<file path="config.mk">
export PLATFORM = asap7
export DESIGN_NAME = cadss_bus_arbiter
export DESIGN_NICKNAME = d
export VERILOG_FILES = /design/src/rtl/cadss_bus_arbiter.sv
export SDC_FILE = /design/constraint.sdc
export NUM_CORES = 1
export LEC_CHECK = 0
export ABC_AREA = 1
export BUFFER_PORTS_ARGS = -buffer_cell BUFx4_ASAP7_75t_R
export CORE_ASPECT_RATIO = 0.9
export CORE_MARGIN = 2
export CORE_UTILIZATION = 43
export CORNER = BC
export CTS_CLUSTER_SIZE = 30
export DETAILED_ROUTE_END_ITERATION = 10
export PLACE_DENSITY = 0.71
export SETUP_SLACK_MARGIN = 40.0
export SKIP_LAST_GASP = 1
export SLEW_MARGIN = 25
export SYNTH_ARGS = -nofsm -noshare
export SYNTH_HDL_FRONTEND = slang
export SYNTH_SLANG_ARGS = --single-unit
</file>
<file path="constraint.sdc">
# times in ps, capacitances in fF
create_clock -name clk -period 540 [get_ports clk]
set_input_delay 54 -clock clk [delete_from_list [all_inputs] [get_ports clk]]
set_output_delay 54 -clock clk [all_outputs]
set_load 2 [all_outputs]
</file>
<file path="src/rtl/cadss_bus_arbiter.sv">
// Snooping bus core: round-robin arbitration over N caches, one-cycle snoop
// broadcast, latency countdown, then a one-cycle response to the requester.
module cadss_bus_arbiter #(
  parameter int unsigned NUM_PROCS   = 4,
  parameter int unsigned ADDR_W      = 64,
  parameter int unsigned MEM_LATENCY = 10,
  parameter int unsigned C2C_LATENCY = 3,
  parameter int unsigned CNT_W       = 32
) (
  input  logic                          clk,
  input  logic                          rst_l,
  input  logic [NUM_PROCS-1:0]          req_valid,
  input  logic [2*NUM_PROCS-1:0]        req_op,
  input  logic [ADDR_W*NUM_PROCS-1:0]   req_addr,
  output logic [NUM_PROCS-1:0]          req_ready,
  output logic                          snoop_valid,
  output logic [1:0]                    snoop_op,
  output logic [ADDR_W-1:0]             snoop_addr,
  output logic [$clog2(NUM_PROCS)-1:0]  snoop_src,
  input  logic [NUM_PROCS-1:0]          snoop_shared_in,
  input  logic [NUM_PROCS-1:0]          snoop_supply_in,
  output logic [NUM_PROCS-1:0]          resp_valid,
  output logic                          resp_shared,
  output logic                          busy,
  output logic [CNT_W-1:0]              txn_count
);

  localparam int unsigned SRC_W   = $clog2(NUM_PROCS);
  localparam int unsigned MAX_LAT = (MEM_LATENCY > C2C_LATENCY) ? MEM_LATENCY : C2C_LATENCY;
  localparam int unsigned LAT_W   = $clog2(MAX_LAT + 1);
  localparam logic [1:0]  OP_UPGR = 2'd2;

  typedef enum logic [1:0] {S_IDLE, S_SNOOP, S_WAIT, S_RESP} state_t;

  state_t                state, state_nxt;
  logic [SRC_W-1:0]      rr_ptr;
  logic [SRC_W-1:0]      src_q;
  logic [1:0]            op_q;
  logic [ADDR_W-1:0]     addr_q;
  logic                  shared_acc;
  logic [LAT_W-1:0]      cnt;
  logic                  win_found;
  logic [SRC_W-1:0]      win_idx;
  logic [1:0]            win_op;
  logic [ADDR_W-1:0]     win_addr;
  logic                  hs;
  logic [NUM_PROCS-1:0]  own_mask;
  logic [NUM_PROCS-1:0]  shared_masked;
  logic [NUM_PROCS-1:0]  supply_masked;

  // Round-robin winner: first valid requester at or above rr_ptr, with wrap.
  always_comb begin
    win_found = 1'b0;
    win_idx   = '0;
    for (int unsigned i = 0; i < NUM_PROCS; i++) begin
      logic [SRC_W:0] sum;
      sum = {1'b0, rr_ptr} + (SRC_W+1)'(i);
      if (sum >= (SRC_W+1)'(NUM_PROCS)) sum = sum - (SRC_W+1)'(NUM_PROCS);
      if (!win_found && req_valid[sum[SRC_W-1:0]]) begin
        win_found = 1'b1;
        win_idx   = sum[SRC_W-1:0];
      end
    end
  end

  // Select the winner's op and address.
  always_comb begin
    win_op   = '0;
    win_addr = '0;
    for (int unsigned i = 0; i < NUM_PROCS; i++) begin
      if (SRC_W'(i) == win_idx) begin
        win_op   = req_op[2*i +: 2];
        win_addr = req_addr[ADDR_W*i +: ADDR_W];
      end
    end
  end

  // Snoop responses with the requester's own bit removed.
  always_comb begin
    own_mask         = '0;
    own_mask[src_q]  = 1'b1;
    shared_masked    = snoop_shared_in & ~own_mask;
    supply_masked    = snoop_supply_in & ~own_mask;
  end

  // State register.
  always_ff @(posedge clk or negedge rst_l) begin
    if (!rst_l) state <= S_IDLE;
    else        state <= state_nxt;
  end

  // Next-state and grant logic.
  always_comb begin
    state_nxt = state;
    req_ready = '0;
    hs        = 1'b0;
    case (state)
      S_IDLE: begin
        if (win_found) begin
          req_ready[win_idx] = 1'b1;
          hs                 = 1'b1;
          state_nxt          = S_SNOOP;
        end
      end
      S_SNOOP: state_nxt = (op_q == OP_UPGR) ? S_RESP : S_WAIT;
      S_WAIT:  if (cnt == '0) state_nxt = S_RESP;
      S_RESP:  state_nxt = S_IDLE;
      default: state_nxt = S_IDLE;
    endcase
  end

  // Transaction datapath: capture on grant, latch snoop result, count down, count completions.
  always_ff @(posedge clk or negedge rst_l) begin
    if (!rst_l) begin
      rr_ptr     <= '0;
      src_q      <= '0;
      op_q       <= '0;
      addr_q     <= '0;
      shared_acc <= 1'b0;
      cnt        <= '0;
      txn_count  <= '0;
    end else begin
      if (hs) begin
        src_q  <= win_idx;
        op_q   <= win_op;
        addr_q <= win_addr;
        rr_ptr <= (win_idx == SRC_W'(NUM_PROCS - 1)) ? '0 : win_idx + SRC_W'(1);
      end
      if (state == S_SNOOP) begin
        shared_acc <= |shared_masked;
        cnt        <= (|supply_masked) ? LAT_W'(C2C_LATENCY - 1) : LAT_W'(MEM_LATENCY - 1);
      end
      if (state == S_WAIT && cnt != '0) cnt <= cnt - LAT_W'(1);
      if (state == S_RESP) txn_count <= txn_count + CNT_W'(1);
    end
  end

  // Output decode from registered state.
  always_comb begin
    snoop_valid       = (state == S_SNOOP);
    snoop_op          = op_q;
    snoop_addr        = addr_q;
    snoop_src         = src_q;
    resp_valid        = '0;
    if (state == S_RESP) resp_valid[src_q] = 1'b1;
    resp_shared       = (state == S_RESP) & shared_acc;
    busy              = (state != S_IDLE);
  end

endmodule

</file>
==> flow_metrics.tcl, run 1 <==
set metrics [dict create \
    crit_arrival_ps 410 \
    critPathKind "flop to output pin" \
    crit_buf_inv 3 \
    post_drt_via_cell_ratio 6.43 \
    ys_types 30 \
    relSlewSlack 0.429 \
    remaining_drc_errors 0 \
    crit_chain "INVx3, NAND2x1, AOI21x1, NOR2x1, INVx1, OAI21x1, NOR2x1, NOR2x2, NAND2x1, NOR2x1, BUFx4" \
    synth_area_leader_cell "DFFASRHQNx1" \
    die_x_um 22.7 \
    worstPathRequired_ps 486 \
    yosysSeqAreaShare 0.306 \
    hold_buffers 0 \
    ios 389 \
    dr_wl_m4_um 697 \
    vias 10710 \
    slew_viol_final 0 \
    dr.pass1.iters 4 \
    tightest_slew_ps 183 \
    grt_pass1_wl_mm 5.88 \
    drive_gt1_frac 0.343 \
    core_sq_um 307 \
    syn_area_per_cell_sq_um 0.125 \
    chipHeight_um 20.8 \
    cts_tree "done" \
    nets 1817 \
    dr.first_iter.drc_count 148 \
    route.m3.wl_mm 1.55 \
    synth_commonest_cells "176 x NOR2x1, 171 x INVx1, 135 x NAND3x1" \
    end_kind "output pin" \
    io_buffers 388 \
    fmax_mhz 2150 \
    setup_slack_ps 75.7 \
    setup_tns_ps 0 \
    place_ws_ps 135 \
    crit_top_cell "NOR2x1" \
    clock_path_buffers 2 \
    dp_hpwl_mm 3.25 \
    synth_ff_type "DFFASRHQNx1" \
    run_status "finished clean" \
    synth.cell_area_sq_um 135 \
    synth_top_area_frac 0.306 \
    synth.most_common_cell "NOR2x1" \
    ctsResizeCount 0 \
    ys_ff_latch 109 \
    grt_pass1_vias 10116 \
    clkSinkCount 109 \
    n_antenna_cell 0 \
    cpLargestDelayFamily "simple AND/OR/NAND/NOR gates" \
    track_usage 0.100 \
    fin_area_sq_um 182 \
    skew_ps 6.21 \
    overflow 0 \
    synth.area.top_cells "DFFASRHQNx1 31%, NAND3x1 16%, NOR2x1 11%, AOI21x1 7.7%, NAND2x1 6.6%" \
    cts.htree.levels 3 \
    dpl_cell_area_sq_um 179 \
    start_util 0.441 \
    rsz0062_at_grt "no" \
    cp-start-kind "flop" \
    fin_cells 1666 \
    wl_m2_mm 1.27 \
    rows 61 \
    areaGrowthSynthToFinish_pct 34.5 \
    ant_nets 0 \
    fin_crit_ps 464 \
    synthCells 1081 \
    min_period_over_period 0.860 \
    die-area_sq_um 472 \
    min_path_type "input port to asynchronous set/reset pin" \
    cts.reportedPaths.clkPinSlew_ps 29 \
    place_inst 1647 \
    drt-total-wl_mm 3.99 \
    yosys_warnings 1 \
    postCtsSetupRepairBufs 0 \
    grt_max_degree 110 \
    cp_slowest_cell "DFFASRHQNx1" \
    finalWeightedCongestion 0.597 \
    clockRootBuffer "BUFx4" \
    cpPeakStageDelay_ps 96 \
    async_flop_share 1.00 \
    drv_cap 0 \
    clock_latency_ps 53 \
    routedWlPerCell_um 2.39 \
    cts_buffers 9 \
    worstPathMaxFanout 34 \
    hold_violations 0 \
    setup_viol 0 \
]
-- final timing paths --
kind                       slack, ps  cells after the start                    endpoint                 startpoint
max in group asynchronous        466                      3  snoop_addr[20]$_DFFE_PN0P_                      rst_l
hold reg to reg                   43                      1   txn_count[27]$_DFFE_PN0P_  txn_count[27]$_DFFE_PN0P_
setup / recovery                  76                     11                req_ready[3]      rr_ptr[0]$_DFFE_PN0P_
setup reg to reg                 108                     12  snoop_addr[46]$_DFFE_PN0P_      rr_ptr[0]$_DFFE_PN0P_
hold / removal                    13                      2   txn_count[30]$_DFFE_PN0P_                      rst_l
min in group clk                  17                      3   snoop_addr[7]$_DFFE_PN0P_              req_addr[199]
-- cell usage in the layout, fill, tap and decap left out, types with 3 or more instances in the layout --
| master | netlist | final |
|---|---|---|
| AND2x2 | 13 | 12 |
| AND3x1 | 83 | 83 |
| AND4x1 | 3 | 3 |
| AO21x1 | 14 | 14 |
| AOI21x1 | 89 | 89 |
| BUFx3 | 7 | 5 |
| BUFx4 | 1 | 397 |
| BUFx6f | 10 | 8 |
| DFFASRHQNx1 | 109 | 109 |
| INVx1 | 171 | 171 |
| INVx5 | 0 | 4 |
| NAND2x1 | 102 | 101 |
| NAND3x1 | 135 | 134 |
| NOR2x1 | 176 | 176 |
| NOR2x2 | 3 | 3 |
| OA21x2 | 63 | 63 |
| OAI21x1 | 14 | 14 |
| OR2x2 | 3 | 3 |
| OR4x1 | 5 | 5 |
| TIEHIx1 | 1 | 109 |
| XOR2x2 | 23 | 23 |
-- flip-flops by register name, summed over array words and instances (netlist names) --
register and flops:
snoop_addr 64, txn_count 32, cnt 4, rr_ptr 2
snoop_op 2, snoop_src 2, state 2, shared_acc 1
-- per-stage QoR --
stage                     utilization  hold WS (ps)
after CTS                       0.590          16.0
after global placement          0.583          43.4
after floorplan                     -          37.1
after global routing            0.592          9.28
after detailed placement        0.583          43.8
final                           0.592          12.8
-- layer usage --
metal | GRT usage | vias to the layer above | part of all wire
M7 | 0 | - | 0
M6 | 0 | 0 | 0
M5 | 0.0689 | 2 | 0.12
M4 | 0.0802 | 263 | 0.17
M3 | 0.160 | 801 | 0.39
M2 | 0.195 | 5408 | 0.32
M1 | - | 4236 | -
-- area by class of cell --
cell class                 instances  area [sq um]
fill                            1692           125
tie                              109          4.77
clock inverter                     6          1.05
timing repair buffer             404          41.9
multi-input combinational        733          80.5
inverter                         173          7.61
tap                              122          3.56
sequential                       109          41.3
clock buffer                      10          1.09
-- cell families (layout without fill, tap and decap cells) --
group                     after synthesis  in the layout  share of synthesized area
other                                   1            109                   0.000324
and+or+nand+nor                       528            528                      0.419
buffers and inverters                 238            593                      0.101
xor gates and xnor gates               24             24                     0.0286
DFF                                   109            109                      0.306
AOI/OAI and AO/OA                     181            181                      0.146
Power of run 1 is not shown: default switching activity piles up to over one toggle a cycle in this logic, so the estimate is an artifact.
==> inputs of run 2 (changes only) <==
- PLACE_DENSITY: 0.71 -> 0.74
- clock period: 540 -> 390 ps (I/O delays scaled with it)
==> run 2 against run 1 <==
Effect of this change: non-clock buffer count up 36; die area unchanged; register-to-register slack worse by 51 ps; final area up 2.0%; largest cell class unchanged; critical path depth up 1.
==> flow_metrics.tcl, run 2 (synthesized netlist as in run 1, its figures left out) <==
set metrics [dict create \
    run_status "finished clean" \
    final_common_cell "BUFx4" \
    vias 11033 \
    finalWeightedCongestion 0.592 \
    drv_cap 0 \
    drive_gt1_frac 0.361 \
    nets 1854 \
    drt-total-wl_mm 4.10 \
    hold_violations 0 \
    nFillCells 1707 \
    rows 61 \
    place_ws_ps 53.8 \
    clock_path_buffers 2 \
    dp_hpwl_mm 3.35 \
    crit_chain "BUFx6f, NOR2x1, NOR2x1, NAND2x1, NAND2x2, NOR2x1, NOR2x1, NOR2x2, BUFx3, NAND2x2, NOR2x1, BUFx4" \
    grt_max_degree 110 \
    rsz0062_at_grt "yes" \
    chipHeight_um 20.8 \
    top_usage_layer "M2" \
    use_m4 0.0798 \
    clock_latency_ps 53 \
    relSlewSlack 0.514 \
    grt_use_m2 0.205 \
    io_buffers 388 \
    dr.pass1.iters 4 \
    dr.first_iter.drc_count 127 \
    largest_reg_flops 64 \
    track_usage 0.102 \
    grt_pass1_vias 10448 \
    cp_slowest_cell "DFFASRHQNx1" \
    setup_viol 0 \
    min_period_over_period 0.868 \
    remaining_drc_errors 0 \
    tightest_slew_ps 156 \
    n_antenna_cell 0 \
    skew_ps 5.69 \
    cts.reportedPaths.clkPinSlew_ps 27 \
    slew_viol_final 0 \
    grt_pass1_wl_mm 6.04 \
    clockRootBuffer "BUFx4" \
    critPathKind "flop to output pin" \
    core_sq_um 307 \
    gr-usage-m3 0.166 \
    cts_buffers 9 \
    routedWlPerCell_um 2.41 \
    clkSinkCount 109 \
    die_x_um 22.7 \
    min_path_type "input port to flop" \
    layout_common_cells "397 x BUFx4, 175 x NOR2x1, 171 x INVx1" \
    worstPathMaxFanout 7 \
    fin_crit_ps 339 \
    ios 389 \
    overflow 0 \
    die-area_sq_um 472 \
    start_util 0.441 \
    setup_tns_ps 0 \
    setup_slack_ps 51.3 \
    cts.htree.levels 3 \
    cpPeakStageDelay_ps 61 \
    cp-start-kind "flop" \
    crit_top_cell "NOR2x1" \
    crit_arrival_ps 300 \
    cts_tree "done" \
    fmax_mhz 2950 \
    worstPathRequired_ps 351 \
    end_kind "output pin" \
    areaGrowthSynthToFinish_pct 37.1 \
    ant_nets 0 \
    post_drt_via_cell_ratio 6.48 \
]
[run 2: cell types whose count changed in the layout (fill, tap and decap cells not counted), sizes merged]
cell / previous run / this run
BUF: 414 / 450
NAND3: 135 / 136
[run 2: worst paths after layout]
path                                                 from                    endpoint  slack [ps]  depth (start not counted)
worst max-delay path                rr_ptr[0]$_DFFE_PN0P_                req_ready[3]          51                         12
worst min-delay path                        req_addr[219]  snoop_addr[27]$_DFFE_PN0P_           3                          3
worst max register to register      rr_ptr[0]$_DFFE_PN0P_  snoop_addr[12]$_DFFE_PN0P_          57                         13
worst min register to register  txn_count[27]$_DFFE_PN0P_   txn_count[27]$_DFFE_PN0P_          45                          1
max in group asynchronous                           rst_l  snoop_addr[24]$_DFFE_PN0P_         346                          3
min in group asynchronous                           rst_l   txn_count[29]$_DFFE_PN0P_          10                          3
[run 2: repair_timing]
action / in CTS / in global routing
setup endpoints to repair: 4 / 4
hold buffers: 0 / 2
gates cloned: 1 / 0
pin swaps: 4 / 8
hold endpoints to repair: 0 / 12
resized for setup: 8 / 1
setup buffers: 8 / 15
[run 2: layer usage]
metal  up-vias  share of wire  wire length (um)
M7           -              0                 0
M6           0              0                 0
M5           6           0.11               449
M4         244           0.18               729
M3         796           0.39              1600
M2        5675           0.32              1320
M1        4312              -                 -
[run 2: worst max-delay path, delay by kind of cell, from the launching register on]
| family | cells | cell delay, ps |
|---|---|---|
| buffers and inverters | 3 | 62 |
| and+or+nand+nor | 9 | 122 |
| DFF | 1 | 61 |
[run 2: cell type report]
cell class,count,area (sq um),share of cell area
flip-flops and latches,109,41.3,0.223
repair buffers,440,45.2,0.244
multi-input cells,734,80.9,0.436
well taps,122,3.56,0.0192
clock buffers,10,0.991,0.00535
tie cells,109,4.77,0.0257
clock inverters,6,1.09,0.00590
inverters,173,7.61,0.0410
[run 2: metrics by stage]
step	cells	hold WS, ps	instance area, sq um	util
2_1_floorplan	1189	22.1	140	-
3_3_place_gp	1659	43.2	180	0.586
3_5_place_dp	1659	44.9	180	0.586
4_1_cts	1684	0.879	183	0.597
5_1_grt	1703	0.0288	185	0.604
6_report	1703	2.94	185	0.604
Power of run 2 is left out for the same reason.
==> inputs of run 3 (changes only) <==
- MAX_ROUTING_LAYER: unset -> M5
- SETUP_SLACK_MARGIN: 40.0 -> 20.0
==> run 3 against run 2 <==
Effect of this change: clock-buffer cell count shrank 1; via count grew 0.70%; final area shrank 0.80%; worst hold slack gained 0.53 ps; register-to-register slack lost 5 ps; worst setup slack lost 19 ps; global-route usage grew 3.1 points; critical path depth shrank 1; non-clock buffer count shrank 15; utilization shrank 0.48 points; critical path type unchanged; critical endpoint is now req_ready[0]; largest cell class unchanged.
==> flow_metrics.tcl, run 3 (synthesized netlist as in run 1, its figures left out) <==
set metrics [dict create \
    run_status "finished clean" \
    clock_latency_ps 53 \
    crit_arrival_ps 319 \
    cp-startpoint "rr_ptr[0]$_DFFE_PN0P_" \
    nets 1839 \
    start_util 0.441 \
    setup_viol 0 \
    worstPathMaxFanout 19 \
    slew_viol_final 0 \
    finalWeightedCongestion 0.651 \
    drv_cap 0 \
    chipHeight_um 20.8 \
    dp_hpwl_mm 3.35 \
    vias 11110 \
    setup_tns_ps 0 \
    min_period_over_period 0.918 \
    track_usage 0.133 \
    crit_buf_inv 3 \
    drt-total-wl_mm 4.10 \
    setup_slack_ps 31.8 \
    cts.htree.levels 3 \
    core_sq_um 307 \
    place_ws_ps 53.6 \
    hold_violations 0 \
    grt_pass1_vias 10515 \
    skew_ps 5.59 \
    final_common_cell "BUFx4" \
    grt_pass1_wl_mm 6.02 \
    crit_top_cell "NOR2x1" \
    overflow 0 \
    clockRootBuffer "BUFx4" \
    grt_max_degree 110 \
    cts_tree "done" \
    end_kind "output pin" \
    min_path_type "input port to flop" \
    fin_crit_ps 358 \
    r2r-start "rr_ptr[0]$_DFFE_PN0P_" \
    layout_common_cells "397 x BUFx4, 175 x NOR2x1, 171 x INVx1" \
    relSlewSlack 0.420 \
    drive_gt1_frac 0.353 \
    fmax_mhz 2790 \
    post_drt_via_cell_ratio 6.59 \
    ant_nets 0 \
    rows 61 \
    remaining_drc_errors 0 \
    min-delay-start "req_addr[217]" \
    clock_path_buffers 2 \
    die-area_sq_um 472 \
    dr.first_iter.drc_count 186 \
    io_buffers 388 \
    n_antenna_cell 0 \
    largest_reg_flops 64 \
    cts_buffers 9 \
    ios 389 \
    rsz0062_at_grt "yes" \
    crit_chain "BUFx3, NOR2x1, NOR2x1, NOR2x1, NOR2x1, AO21x1, NOR2x2, BUFx5, NAND2x1, NOR2x1, BUFx4" \
    clkSinkCount 109 \
    die_x_um 22.7 \
    cp_slowest_cell "DFFASRHQNx1" \
    cpLargestDelayFamily "simple AND/OR/NAND/NOR gates" \
    cpPeakStageDelay_ps 55 \
    worstPathRequired_ps 351 \
    areaGrowthSynthToFinish_pct 36.0 \
    fin_util 0.599 \
    cp-start-kind "flop" \
    critPathKind "flop to output pin" \
    routedWlPerCell_um 2.43 \
    cts.reportedPaths.clkPinSlew_ps 28 \
    tightest_slew_ps 186 \
    dr.pass1.iters 4 \
]
[run 3: metrics by stage]
stage / instance area [sq um] / instances / hold slack, ps
floorplan: 140 / 1189 / 22.1
global placement: 180 / 1657 / 43.3
detailed placement: 180 / 1657 / 44.5
CTS: 182 / 1673 / 0.492
global route: 184 / 1687 / 0.157
finish: 184 / 1687 / 3.47
[run 3: worst register-to-register path, delay by kind of cell (launching register included)]
kind / cells / stage delay [ps]
buf+inv: 2 / 49
flops: 1 / 54
compound gates: 2 / 21
simple gates: 9 / 208
[run 3: final timing paths]
path	endpoint	slack, ps	cells past startpoint
max in group asynchronous	snoop_addr[20]$_DFFE_PN0P_	308	4
min in group asynchronous	txn_count[31]$_DFFE_PN0P_	7	3
max reg2reg	snoop_addr[46]$_DFFE_PN0P_	52	13
min	snoop_addr[25]$_DFFE_PN0P_	3	3
min reg2reg	txn_count[27]$_DFFE_PN0P_	45	1
max	req_ready[0]	32	11
[run 3: cell type report]
type	instances	area, sq um
clock buffers	9	0.919
clock inverters	6	1.09
fillers	1689	123
inverters	173	7.61
multi-input cells	734	80.8
flip-flops and latches	109	41.3
well taps	122	3.56
tie cells	109	4.77
repair buffers	425	43.9
[run 3: routing by layer]
metal  vias to the layer above  routed length [um]  global-route usage
M7                           -                   0                   -
M6                           0                   0                   -
M5                           0                 390              0.0545
M4                         243                 736              0.0808
M3                         784                1680               0.176
M2                        5802                1290               0.200
M1                        4281                   -                   -
[run 3: what timing repair did]
action                     CTS  global route
setup endpoints to repair    4             3
hold buffers                 0             7
setup buffers                1             4
pin swaps                    0             1
hold endpoints to repair     0            12
gates resized for setup      0             5
cloned                       0             1
Power of run 3 is left out for the same reason.
